### src/rtl/acs_pm_bank_if.sv
// Bus between the branch metric units, the ACS bank and the traceback unit.
interface acs_pm_bank_if #(
  parameter int unsigned N_STATES = 8,
  parameter int unsigned BM_W     = 2,
  parameter int unsigned PM_W     = 8
);
  logic                       start;
  logic                       in_valid;
  logic [N_STATES*2*BM_W-1:0] bm_in;
  logic                       out_valid;
  logic [N_STATES-1:0]        decision;
  logic [N_STATES*PM_W-1:0]   pm_out;
  logic [2:0]                 best_state;
  logic                       sync;

  modport master (
    output start, in_valid, bm_in,
    input  out_valid, decision, pm_out, best_state, sync
  );

  modport slave (
    input  start, in_valid, bm_in,
    output out_valid, decision, pm_out, best_state, sync
  );
endinterface

### src/rtl/acs_pm_bank.sv
// Add-compare-select bank for the 8-state rate-1/2 Viterbi decoder.
// One symbol per in_valid: add branch metrics, pick survivors, normalise
// so the minimum metric is zero, and register everything for one cycle.
module acs_pm_bank #(
  parameter int unsigned N_STATES = 8,
  parameter int unsigned BM_W     = 2,
  parameter int unsigned PM_W     = 8,
  parameter int unsigned PM_INIT  = 64
) (
  input logic           clk,
  input logic           rst_n,
  acs_pm_bank_if.slave  bus
);

  localparam int unsigned SW = $clog2(N_STATES);

  function automatic logic [N_STATES*PM_W-1:0] init_metrics();
    logic [N_STATES*PM_W-1:0] v;
    v = '0;
    for (int unsigned s = 1; s < N_STATES; s++) begin
      v[s*PM_W +: PM_W] = PM_W'(PM_INIT);
    end
    return v;
  endfunction

  localparam logic [N_STATES*PM_W-1:0] PM_INIT_VEC = init_metrics();

  typedef enum logic {IDLE, RUN} state_t;

  state_t                   state_q, state_n;
  logic [1:0]               cnt_q, cnt_nxt;
  logic [N_STATES*PM_W-1:0] pm_q, pm_nxt;
  logic [N_STATES-1:0]      dec_q, dec_nxt;
  logic [SW-1:0]            best_q, best_nxt;
  logic                     ov_q;
  logic                     accept;
  logic [PM_W-1:0]          new_pm [N_STATES];
  logic [PM_W-1:0]          m;
  logic [SW-1:0]            p0, p1;
  logic [PM_W:0]            c0, c1;
  logic [PM_W-1:0]          s0, s1;

  // Symbol-count FSM: start always returns to IDLE and drops any coincident symbol.
  always_comb begin
    state_n = state_q;
    accept  = bus.in_valid && !bus.start;
    cnt_nxt = cnt_q;
    if (bus.start) begin
      state_n = IDLE;
    end else if (bus.in_valid) begin
      state_n = RUN;
      if (state_q == IDLE) cnt_nxt = 2'd1;
      else if (cnt_q != 2'd3) cnt_nxt = cnt_q + 2'd1;
    end
  end

  // Add-compare-select for every state, then normalise against the overall minimum.
  always_comb begin
    new_pm   = '{default: '0};
    dec_nxt  = '0;
    pm_nxt   = '0;
    best_nxt = '0;
    m        = '1;
    p0 = '0; p1 = '0; c0 = '0; c1 = '0; s0 = '0; s1 = '0;
    for (int unsigned s = 0; s < N_STATES; s++) begin
      p0 = SW'(s >> 1);
      p1 = p0 + SW'(N_STATES / 2);
      c0 = {1'b0, pm_q[p0*PM_W +: PM_W]} + (PM_W+1)'(bus.bm_in[(2*s)*BM_W +: BM_W]);
      c1 = {1'b0, pm_q[p1*PM_W +: PM_W]} + (PM_W+1)'(bus.bm_in[(2*s+1)*BM_W +: BM_W]);
      // Clamp before comparing so two saturated candidates tie and resolve to p0.
      s0 = c0[PM_W] ? '1 : c0[PM_W-1:0];
      s1 = c1[PM_W] ? '1 : c1[PM_W-1:0];
      dec_nxt[s] = (s1 < s0);
      new_pm[s]  = (s1 < s0) ? s1 : s0;
    end
    // Strict less-than keeps the lowest index among equal minima.
    for (int unsigned s = 0; s < N_STATES; s++) begin
      if (new_pm[s] < m) begin
        m        = new_pm[s];
        best_nxt = SW'(s);
      end
    end
    if (new_pm[0] == '1 && m == '1) best_nxt = '0;
    for (int unsigned s = 0; s < N_STATES; s++) begin
      pm_nxt[s*PM_W +: PM_W] = new_pm[s] - m;
    end
  end

  // FSM state register.
  always_ff @(posedge clk or negedge rst_n) begin
    if (!rst_n) state_q <= IDLE;
    else        state_q <= state_n;
  end

  // Metric, decision and status registers.
  always_ff @(posedge clk or negedge rst_n) begin
    if (!rst_n) begin
      pm_q   <= PM_INIT_VEC;
      dec_q  <= '0;
      best_q <= '0;
      ov_q   <= 1'b0;
      cnt_q  <= '0;
    end else if (bus.start) begin
      pm_q   <= PM_INIT_VEC;
      dec_q  <= '0;
      best_q <= '0;
      ov_q   <= 1'b0;
      cnt_q  <= '0;
    end else if (accept) begin
      pm_q   <= pm_nxt;
      dec_q  <= dec_nxt;
      best_q <= best_nxt;
      ov_q   <= 1'b1;
      cnt_q  <= cnt_nxt;
    end else begin
      ov_q   <= 1'b0;
    end
  end

  assign bus.out_valid  = ov_q;
  assign bus.decision   = dec_q;
  assign bus.pm_out     = pm_q;
  assign bus.best_state = 3'(best_q);
  assign bus.sync       = (cnt_q == 2'd3);

endmodule

### src/flat_wrapper.sv
// flat-port wrapper written by rule: the top's interface ports become plain ports
module acs_pm_bank_flat 
#(
  parameter int unsigned N_STATES = 8,
  parameter int unsigned BM_W     = 2,
  parameter int unsigned PM_W     = 8,
  parameter int unsigned PM_INIT  = 64
)
  (clk, rst_n, bus_start, bus_in_valid, bus_bm_in, bus_out_valid, bus_decision, bus_pm_out, bus_best_state, bus_sync);
  acs_pm_bank_if #(.N_STATES(N_STATES), .BM_W(BM_W), .PM_W(PM_W)) bus_i ();
  input logic clk;
  input logic rst_n;
  input wire logic [$bits(bus_i.start)-1:0] bus_start;
  input wire logic [$bits(bus_i.in_valid)-1:0] bus_in_valid;
  input wire logic [$bits(bus_i.bm_in)-1:0] bus_bm_in;
  output wire logic [$bits(bus_i.out_valid)-1:0] bus_out_valid;
  output wire logic [$bits(bus_i.decision)-1:0] bus_decision;
  output wire logic [$bits(bus_i.pm_out)-1:0] bus_pm_out;
  output wire logic [$bits(bus_i.best_state)-1:0] bus_best_state;
  output wire logic [$bits(bus_i.sync)-1:0] bus_sync;
  assign bus_i.start = bus_start;
  assign bus_i.in_valid = bus_in_valid;
  assign bus_i.bm_in = bus_bm_in;
  assign bus_out_valid = bus_i.out_valid;
  assign bus_decision = bus_i.decision;
  assign bus_pm_out = bus_i.pm_out;
  assign bus_best_state = bus_i.best_state;
  assign bus_sync = bus_i.sync;
  acs_pm_bank #(.N_STATES(N_STATES), .BM_W(BM_W), .PM_W(PM_W), .PM_INIT(PM_INIT)) u_core (.clk(clk), .rst_n(rst_n), .bus(bus_i));
endmodule
### config.mk
export PLATFORM = ihp-sg13g2
export DESIGN_NAME = acs_pm_bank_flat
export DESIGN_NICKNAME = d
export VERILOG_FILES = /design/src/rtl/acs_pm_bank_if.sv /design/src/rtl/acs_pm_bank.sv /design/src/flat_wrapper.sv
export SDC_FILE = /design/constraint.sdc
export NUM_CORES = 1
export LEC_CHECK = 0
export ABC_AREA = 1
export BUFFER_PORTS_ARGS = -buffer_cell sg13g2_buf_2
export CAP_MARGIN = 30
export CORE_MARGIN = 17
export CORE_UTILIZATION = 50
export DETAILED_ROUTE_END_ITERATION = 6
export PLACE_DENSITY = 0.65
export SLEW_MARGIN = 25
export SYNTH_ARGS = -nofsm -noshare
export SYNTH_HDL_FRONTEND = slang
export SYNTH_SLANG_ARGS = --single-unit
### constraint.sdc
create_clock -name clk -period 9.6 [get_ports clk]
set_input_delay 1.44 -clock clk [delete_from_list [all_inputs] [get_ports clk]]
set_output_delay 1.44 -clock clk [all_outputs]
set_load 0.005 [all_outputs]
==> results by group, run 1 <==
Synthesis
  • Largest cells by area after synthesis: dfrbpq_1, nand2_1, nand2_2
  • Ys flop type: dfrbpq_1
  • Synth cell count leaders: nand2_1, inv_1, nand2_2
  • Top-area cell type share of the netlist area: 18.3%
  • Syn nets: 1996
  • Cell Area, Synth: 21100 um2
  • Number of synthesized register bits: 79
  • Syn_area_per_cell: 10.8 um2
  • Post-Syn Instances: 1960
  • Top-count cell post-synth: nand2_1
  • Synth unique cells: 35
  • Largest area contributor in the netlist: dfrbpq_1
  • Post-synthesis sequential area ratio: 18.3%
  • Ys Warns: 1

STA
  • Relative max-transition margin: 82.2%
  • Max-fanout violation count: 1
  • Slew @ Worst Pin: 447 ps
  • Final setup fails: 0
  • F_max: 0.109 GHz
  • Final hold vios: 0
  • TNS Setup: 0 ps
  • Final worst slack: 391 ps
  • Fin. max-slew vios: 0
  • Minimum clock period: 9210 ps
  • Clock Skew: 8.32 ps
  • Period utilization: 95.9%

Layout
  • Share of cells above drive strength 1: 23.2%
  • Final net count: 2169
  • Fillers: 2594
  • Non-filler cells, final: 2132
  • Area growth syn-to-layout: 6.04%
  • Register Area: 3870 um2
  • Multi-input gate area: 13500 um2
  • # diodes: 0

Job
  • Max cap viols: 0

Worst setup path
  • WS Path Type: in -> reg
  • CP Max Fanout: 8
  • Most used cell, CP: nand2_2
  • Max stage delay on crit path: 200 ps
  • Slowest library cell on the worst path: o21ai_1
  • CP endpoint kind: register
  • Critical Path AT: 9390 ps
  • Worst EP required: 9780 ps
  • Crit start category: primary input

Clock network
  • Cts hold-fix bufs: 0
  • Clock sink total: 79
  • Root Buffer: buf_8
  • Total CTS buffers: 17
  • H-tree lvl count: 4
  • Worst skew pair latency: 310 ps
  • Clock buffer depth: 2
  • Clock transition at path regs: 30 ps
  • CTS tree: built

Global routing
  • First-pass GRT wire length: 75.3 mm
  • Largest net degree at the start of global routing: 17
  • Vias in the first global route: 11800
  • Initial antenna violation count: 0
  • Total global routing overflow: 0
  • GRT Overall Usage: 11.2%

Floorplanning
  • I/O pins: 113
  • Core area: 41100 um2
  • Tap Count: 0
  • Num rows: 53
  • DIE AREA: 57300 um2
  • Initial Util: 51.4%
  • DIE WIDTH: 239 um
  • Die H: 239 um

Min path
  • Hold Crit Class: reg -> reg

Placement
  • Pre-CTS setup slack: -127 ps
  • HPWL Detailed: 40.5 mm
  • RD Place Congestion: 0.534
  • Placed instance count: 2042
  • IO buf count: 112

Drt
  • Vias per cell: 5.88
  • # DRC: 0
  • First-pass iteration count of the detailed router: 4
  • Routed wire per std cell: 23.4 um
  • Antenna Violating Nets Remaining: 0
  • Vias post-DR: 12500
  • WL Metal3: 21.5 mm
  • Detailed router's first-iteration violation count: 811
  • WL Metal4: 2.96 mm
  • Routed Metal2 length: 25.3 mm
  • WL final: 49.9 mm

Outcome
  • Failing checks: max-fanout violations
  • Run status: finished, violations left
## cells in the final DEF, fill, tap and decap left out
cell      Yosys  layout
inv_2        25      26
a221oi_1      1       1
buf_8        38      13
a21o_1       37      36
nor2b_2       3       5
nand2_2     216     227
o21ai_1     199     199
nor2_1      210     208
nand3b_1      1       1
nor3_2        1       1
inv_1       282     282
inv_8         1       1
nand4_1       5       5
nor2b_1      18      16
nand3_1      82      82
nor3_1        7       7
nand2b_1     31      31
a22oi_1      36      36
dfrbpq_1     79      79
nand2b_2      7       7
buf_2         2     132
a21o_2        0       1
xnor2_1      57      57
nor4_1        3       3
inv_4         8       8
and2_1        1       1
buf_1        38     120
or2_2         1       1
buf_4        28       4
nor2_2       27      29
nand2_1     347     336
buf_16        8      16
a21oi_1     112     110
or2_1         2       2
a21oi_2      21      23
xor2_1       26      26
## worst max-delay path: cells and delay by family
family / cells / cell delay [ps]
AOI/OAI and AO/OA: 13 / 1530
xor gates and xnor gates: 2 / 190
buffers and inverters: 22 / 1980
and+or+nand+nor: 70 / 4210
## logic make-up (layout without fill, tap and decap cells)
group | after synthesis | count (layout) | share of synthesized area [%]
xor+xnor | 83 | 83 | 5.71
simple gates | 962 | 962 | 39.0
buf+inv | 430 | 602 | 17.9
flops | 79 | 79 | 18.3
compound gates | 406 | 406 | 19.0
## metal layers
layer,track usage (%),share of wire [%],vias up
Metal1,-,-,6463
Metal3,17.9,43,391
Metal5,0,0.18,-
Metal4,0.297,5.9,8
Metal2,27.5,51,5671
## registers in the layout, summed over array words and instances, names as in the netlist
register and flops:
u_core.bus.decision 8, u_core.bus.pm_out 64, u_core.bus.best_state 3, u_core.bus.out_valid 1, u_core.state_q 1, u_core.cnt_q 2
## path summary, 6_finish.rpt
check	from	end	slack, ps	cells after the start
setup / recovery	bus_bm_in[0]	u_core.bus.pm_out[39]	390	107
hold / removal	u_core.cnt_q[1]	u_core.cnt_q[1]	280	2
setup reg to reg	u_core.bus.pm_out[0]	u_core.bus.pm_out[39]	1290	107
hold reg to reg	u_core.cnt_q[1]	u_core.cnt_q[1]	280	2
max in group asynchronous	rst_n	u_core.bus.pm_out[42]	7410	4
min in group asynchronous	rst_n	u_core.bus.pm_out[53]	1380	1
## metrics by stage
step | hold WS [ps] | cell area [um2] | util (%)
after floorplan | 261 | 21100 | -
after global placement | 275 | 20800 | 50.7
after detailed placement | 275 | 20800 | 50.7
after CTS | 283 | 21600 | 52.6
after global routing | 301 | 22400 | 54.5
final | 282 | 22400 | 54.5
## repair_timing
| item | CTS | global route |
|---|---|---|
| gates resized for setup | 0 | 45 |
| setup buffers | 0 | 74 |
| setup endpoints to repair | 0 | 60 |
## area by class of cell
class                   instances  area share, %
repair buffers                268           10.8
clock buffers                  17           3.35
flip-flops and latches         79           17.3
inverters                     316           8.15
multi-input cells            1451           60.4
clock inverters                 1         0.0243
Power of run 1 is left out: the tool's default activity adds up to more than one toggle a clock period on the data nets, which glitch-free logic cannot reach.
==> run 2: changes to the inputs <==
Settings changed: ABC_AREA 1 to not set, PLACE_DENSITY 0.65 to 0.7.
==> run 2 against run 1 <==
  * The flow still finishes with violations (max-fanout violations)
  * Final area grew 13%
  * Wire length grew 32%
  * Register-to-register slack lost 310 ps
  * Critical path depth shrank 50
  * Clock skew is essentially flat
==> results by group, run 2 <==
Global routing
  • Vias in the first global route: 14900 (was 11800)
  • Most Crowded Layer GR: Metal2 (unchanged)
  • GRT Overall Usage: 12.7% (was 11.2%)
  • First-pass GRT wire length: 99.7 mm (was 75.3 mm)
  • GR Layer Usage Metal2: 28.6% (was 27.5%)
  • Total global routing overflow: 0 (unchanged)
  • Largest net degree at the start of global routing: 17 (unchanged)
  • Global routing usage on Metal4: 0.480% (was 0.297%)
  • Initial antenna violation count: 0 (unchanged)
  • Metal3 usage: 22.1% (was 17.9%)

Worst setup path
  • Worst EP required: 9770 ps (was 9780 ps)
  • R2R Setup Slk: 980 ps (was 1290 ps)
  • FF-to-FF End: u_core.bus.pm_out[39] (unchanged)
  • CP Capture Point: u_core.bus.pm_out[39] (unchanged)
  • Max stage delay on crit path: 340 ps (was 200 ps)
  • R2R cell count: 55 (was 107)
  • CP endpoint kind: register (unchanged)
  • CP Max Fanout: 6 (was 8)
  • WS Path Type: in -> reg (unchanged)
  • Critical Path AT: 9350 ps (was 9390 ps)
  • Worst Setup SP: bus_bm_in[4] (was bus_bm_in[0])
  • Slowest library cell on the worst path: a221oi_1 (was o21ai_1)
  • Crit start category: primary input (unchanged)
  • Most used cell, CP: o21ai_1 (was nand2_2)
  • Crit Reg-Reg Startpoint: u_core.bus.pm_out[34] (was u_core.bus.pm_out[0])

Layout
  • Multi-input gate area: 17700 um2 (was 13500 um2)
  • Register Area: 3870 um2 (unchanged)
  • Post-layout util: 51.5% (was 54.5%)
  • Final net count: 2307 (was 2169)
  • Most common cell after layout, fill and taps aside: nand2_1 (unchanged)
  • # diodes: 0 (unchanged)
  • Area growth syn-to-layout: 0.886% (was 6.04%)
  • Fillers: 3046 (was 2594)
  • Most frequent cells in the layout: nand2_1, o21ai_1, nor2_1 (was nand2_1, inv_1, nand2_2)
  • Final instance area: 25200 um2 (was 22400 um2)
  • Max reg flops: 64 (unchanged)
  • Share of cells above drive strength 1: 7.67% (was 23.2%)

Clock network
  • Clock buffer depth: 2 (unchanged)
  • Root Buffer: buf_8 (unchanged)
  • Clock transition at path regs: 30 ps (about the same)
  • Clock sink total: 79 (unchanged)
  • Total CTS buffers: 17 (unchanged)
  • CTS tree: built (unchanged)
  • Worst skew pair latency: 300 ps (was 310 ps)
  • H-tree lvl count: 4 (unchanged)

Drt
  • First-pass iteration count of the detailed router: 5 (was 4)
  • # DRC: 0 (unchanged)
  • Vias per cell: 7.06 (was 5.88)
  • Routed wire per std cell: 28.9 um (was 23.4 um)
  • Vias post-DR: 16000 (was 12500)
  • WL final: 65.7 mm (was 49.9 mm)
  • Detailed router's first-iteration violation count: 1230 (was 811)
  • Antenna Violating Nets Remaining: 0 (unchanged)

Synthesis
  • Synth unique cells: 41 (was 35)
  • Synth cell count leaders: nand2_1, o21ai_1, nor2_1 (was nand2_1, inv_1, nand2_2)
  • Ys flop type: dfrbpq_1 (unchanged)
  • Post-Syn Instances: 2288 (was 1960)
  • Cell Area, Synth: 25000 um2 (was 21100 um2)
  • Top-area cell type share of the netlist area: 15.5% (was 18.3%)
  • Top-count cell post-synth: nand2_1 (unchanged)
  • Syn nets: 2324 (was 1996)
  • Syn_area_per_cell: 10.9 um2 (was 10.8 um2)
  • Number of synthesized register bits: 79 (unchanged)
  • Largest area contributor in the netlist: dfrbpq_1 (unchanged)
  • Ys Warns: 1 (unchanged)
  • Post-synthesis sequential area ratio: 15.5% (was 18.3%)
  • Largest cells by area after synthesis: dfrbpq_1, o21ai_1, nand2_1 (was dfrbpq_1, nand2_1, nand2_2)

Job
  • Max cap viols: 0 (unchanged)

STA
  • Clock Skew: 8.48 ps (was 8.32 ps)
  • F_max: 0.109 GHz (about the same)
  • Relative max-transition margin: 65.7% (was 82.2%)
  • Final hold vios: 0 (unchanged)
  • Final setup fails: 0 (unchanged)
  • Max-fanout violation count: 1 (unchanged)
  • Final worst slack: 421 ps (was 391 ps)
  • Fin. max-slew vios: 0 (unchanged)
  • Minimum clock period: 9180 ps (was 9210 ps)
  • Slew @ Worst Pin: 860 ps (was 447 ps)
  • Period utilization: 95.6% (was 95.9%)

Floorplanning
  • DIE AREA: 66300 um2 (was 57300 um2)
  • Num rows: 58 (was 53)
  • I/O pins: 113 (unchanged)
  • Core area: 48900 um2 (was 41100 um2)
  • Initial Util: 51.1% (was 51.4%)
  • Die H: 258 um (was 239 um)
  • Tap Count: 0 (unchanged)
  • DIE WIDTH: 258 um (was 239 um)

Placement
  • Cell Area, Placed: 24200 um2 (was 20800 um2)
  • HPWL Detailed: 53.6 mm (was 40.5 mm)
  • RD Place Congestion: 0.546 (was 0.534)
  • IO buf count: 112 (unchanged)
  • Pre-CTS setup slack: -233 ps (was -127 ps)

Min path
  • Hold Crit Class: reg -> reg (unchanged)

Outcome
  • Run status: finished, violations left (unchanged)
  • Failing checks: max-fanout violations (unchanged)
[run 2: worst min-delay path by stage]
stage	start	endpoint	slack [ps]	cells after the start
after floorplan	u_core.bus.best_state[2]	u_core.bus.best_state[2]	270	2
after global placement	u_core.bus.decision[4]	u_core.bus.decision[4]	280	2
after detailed placement	u_core.bus.best_state[2]	u_core.bus.best_state[2]	280	2
after CTS	u_core.bus.best_state[2]	u_core.bus.best_state[2]	290	2
after global routing	u_core.bus.best_state[2]	u_core.bus.best_state[2]	300	2
final	u_core.bus.decision[4]	u_core.bus.decision[4]	290	2
[run 2: what timing repair did]
item,CTS,global route
resized for setup,0,4
endpoints found under the setup margin,0,51
setup buffers,0,28
hold buffers,0,0
hold endpoints to repair,0,0
[run 2: final cells by class]
class | count | share of cell area [%]
Timing Repair Buffer | 281 | 9.02
Inverter | 117 | 2.54
Multi-Input combinational cell | 1775 | 70.1
Clock inverter | 1 | 0.0216
Sequential cell | 79 | 15.3
Clock buffer | 17 | 2.97
[run 2: per-layer routing]
metal | share of wire (%) | wire [um]
Metal4 | 7.3 | 4830
Metal5 | 0.67 | 440
Metal2 | 44 | 29100
Metal3 | 48 | 31300
[run 2: metrics by stage]
step,TNS (ps),cells,hold slack [ps]
floorplan,0,2288,270
global placement,0,2224,280
detailed placement,-2850,2224,279
CTS,0,2242,288
global route,-1490,2270,297
finish,0,2270,289
[run 2: critical path, delay by kind of cell]
kind / cells / cell delay, ps
AOI/OAI and AO/OA: 23 / 3170
muxes: 4 / 870
buffers and inverters: 12 / 1470
and+or+nand+nor: 18 / 2380
[run 2: kinds of logic (layout without fill, tap and decap cells)]
group	count (synthesis)	after routing	synth area share, %
XOR/XNOR	123	123	7.14
AND/OR/NAND/NOR	914	914	31.1
flip-flops	79	79	15.5
AO/OA/AOI/OAI	672	672	27.6
buffers and inverters	434	416	13.8
multiplexers	66	66	4.80
Power of run 2 is left out for the same reason.
==> run 3: changes to the inputs <==
Settings changed: CTS_CLUSTER_DIAMETER set to 200.
Clock period 9.6 ns to 11.6 ns, I/O delays scaled along.
==> run 3 against run 2 <==
  * The flow still finishes with violations (max-fanout violations)
  * Clock skew is 7.0 ps higher
  * Register-to-register slack better by 730 ps
  * Count of clock-buffer cells in the layout stayed put
  * Wire length is 0.88% lower
  * Utilization shrank 0.90 points
  * Final area is 1.7% lower
  * Worst hold slack gained 2.1 ps
  * Sequential share of layout area grew 0.27 points
  * Final cell count decreased by 2.5%
==> results by group, run 3 (synthesized netlist as in run 2, its figures left out) <==
Outcome
  • Run status: finished, violations left (unchanged)
  • Failing checks: max-fanout violations (unchanged)

Clock network
  • Clock sink total: 79 (unchanged)
  • H-tree lvl count: 4 (unchanged)
  • # resized after CTS: 0 (unchanged)
  • Total CTS buffers: 17 (unchanged)
  • Cts hold-fix bufs: 0 (unchanged)
  • Worst skew pair latency: 310 ps (was 300 ps)
  • Clock buffer depth: 2 (unchanged)
  • Post-CTS setup buffers: 0 (unchanged)
  • CTS tree: built (unchanged)
  • Root Buffer: buf_8 (unchanged)
  • Clock transition at path regs: 30 ps (about the same)

Global routing
  • Largest net degree at the start of global routing: 17 (unchanged)
  • Global routing usage on Metal4: 0.591% (was 0.480%)
  • GRT Overall Usage: 12.6% (was 12.7%)
  • Total global routing overflow: 0 (unchanged)
  • Vias in the first global route: 14700 (was 14900)
  • GR Layer Usage Metal2: 28.4% (was 28.6%)
  • Initial antenna violation count: 0 (unchanged)
  • First-pass GRT wire length: 98.7 mm (was 99.7 mm)
  • Most Crowded Layer GR: Metal2 (unchanged)
  • Metal3 usage: 22.0% (was 22.1%)

Layout
  • Post-layout util: 50.6% (was 51.5%)
  • Share of cells above drive strength 1: 7.18% (was 7.67%)
  • Final net count: 2251 (was 2307)
  • Most common cell after layout, fill and taps aside: nand2_1 (unchanged)
  • # diodes: 0 (unchanged)
  • Max reg flops: 64 (unchanged)
  • Area growth syn-to-layout: -0.871% (was 0.886%)
  • Most frequent cells in the layout: nand2_1, o21ai_1, nor2_1 (unchanged)

Worst setup path
  • R2R Setup Slk: 1710 ps (was 980 ps)
  • Worst EP required: 11760 ps (was 9770 ps)
  • WS Path Type: in -> reg (unchanged)
  • Crit Reg-Reg Startpoint: u_core.bus.pm_out[34] (unchanged)
  • Slowest library cell on the worst path: a221oi_1 (unchanged)
  • Most used cell, CP: a221oi_1 (was o21ai_1)
  • Crit start category: primary input (unchanged)
  • CP Max Fanout: 8 (was 6)
  • R2R cell count: 48 (was 55)
  • Max stage delay on crit path: 440 ps (was 340 ps)
  • CP endpoint kind: register (unchanged)
  • Critical Path AT: 11040 ps (was 9350 ps)
  • FF-to-FF End: u_core.bus.pm_out[22] (was u_core.bus.pm_out[39])

Floorplanning
  • Core area: 48900 um2 (unchanged)
  • Tap Count: 0 (unchanged)
  • DIE AREA: 66300 um2 (unchanged)
  • Initial Util: 51.1% (unchanged)
  • Num rows: 58 (unchanged)
  • Die H: 258 um (unchanged)
  • DIE WIDTH: 258 um (unchanged)
  • I/O pins: 113 (unchanged)

Drt
  • Vias post-DR: 15600 (was 16000)
  • Antenna Violating Nets Remaining: 0 (unchanged)
  • Routed wire per std cell: 29.4 um (was 28.9 um)
  • Detailed router's first-iteration violation count: 1530 (was 1230)
  • WL final: 65.1 mm (was 65.7 mm)
  • # DRC: 0 (unchanged)
  • First-pass iteration count of the detailed router: 5 (unchanged)
  • Vias per cell: 7.06 (about the same)

Placement
  • HPWL Detailed: 53.3 mm (was 53.6 mm)
  • RD Place Congestion: 0.599 (was 0.546)
  • IO buf count: 112 (unchanged)

Min path
  • Hold path depth: 2 (unchanged)
  • Min-delay src: u_core.bus.decision[4] (unchanged)
  • Hold Path End: u_core.bus.decision[4] (unchanged)
  • Hold Crit Class: reg -> reg (unchanged)

STA
  • Minimum clock period: 10880 ps
  • RSZ-0062 raised after global routing: no
  • Final hold vios: 0 (unchanged)
  • Period utilization: 93.8%
  • Final setup fails: 0 (unchanged)
  • Clock Skew: 15.4 ps (was 8.48 ps)
  • Max-fanout violation count: 1 (unchanged)
  • Relative max-transition margin: 65.9% (was 65.7%)
  • F_max: 0.0919 GHz
  • TNS Setup: 0 ps (unchanged)
  • Slew @ Worst Pin: 855 ps (was 860 ps)
  • Fin. max-slew vios: 0 (unchanged)

Job
  • Max cap viols: 0 (unchanged)
run 3: cell type report:
class | instances | area (um2)
Sequential cell | 79 | 3870
Multi-Input combinational cell | 1775 | 17700
Inverter | 117 | 640
Clock buffer | 17 | 749
Timing Repair Buffer | 225 | 1840
Clock inverter | 1 | 5.44
Fill cell | 3085 | 24200
run 3: worst max-delay path: cells and delay by family:
kind            cells  cell delay, ps
compound gates     28            5940
simple gates       13            1710
mux                 3             850
buf+inv             4             680
xor+xnor            1             110
run 3: per-layer routing:
layer / up-vias / wire length (um)
Metal3: 799 / 31500
Metal2: 7212 / 28700
Metal4: 33 / 4740
Metal1: 7588 / -
Metal5: - / 162
run 3: how the worst max path moves through the flow:
stage               slack (ps)               endpoint    startpoint  cells past startpoint
floorplan                 2760  u_core.bus.pm_out[54]  bus_bm_in[6]                     68
CTS                       1110  u_core.bus.pm_out[22]  bus_bm_in[6]                     49
detailed placement         820  u_core.bus.pm_out[22]  bus_bm_in[6]                     49
global placement          1200  u_core.bus.pm_out[22]  bus_bm_in[6]                     50
finish                     720  u_core.bus.pm_out[22]  bus_bm_in[6]                     49
global route               130  u_core.bus.pm_out[22]  bus_bm_in[6]                     49
run 3: metrics by stage:
stage | hold slack [ps] | area (um2) | cells | worst slack (ps)
floorplan | 270 | 25000 | 2288 | 2760
global placement | 281 | 24000 | 2196 | 1200
detailed placement | 293 | 24000 | 2196 | 819
CTS | 296 | 24800 | 2214 | 1110
global route | 309 | 24800 | 2214 | 131
finish | 291 | 24800 | 2214 | 720
Power of run 3 is left out for the same reason.
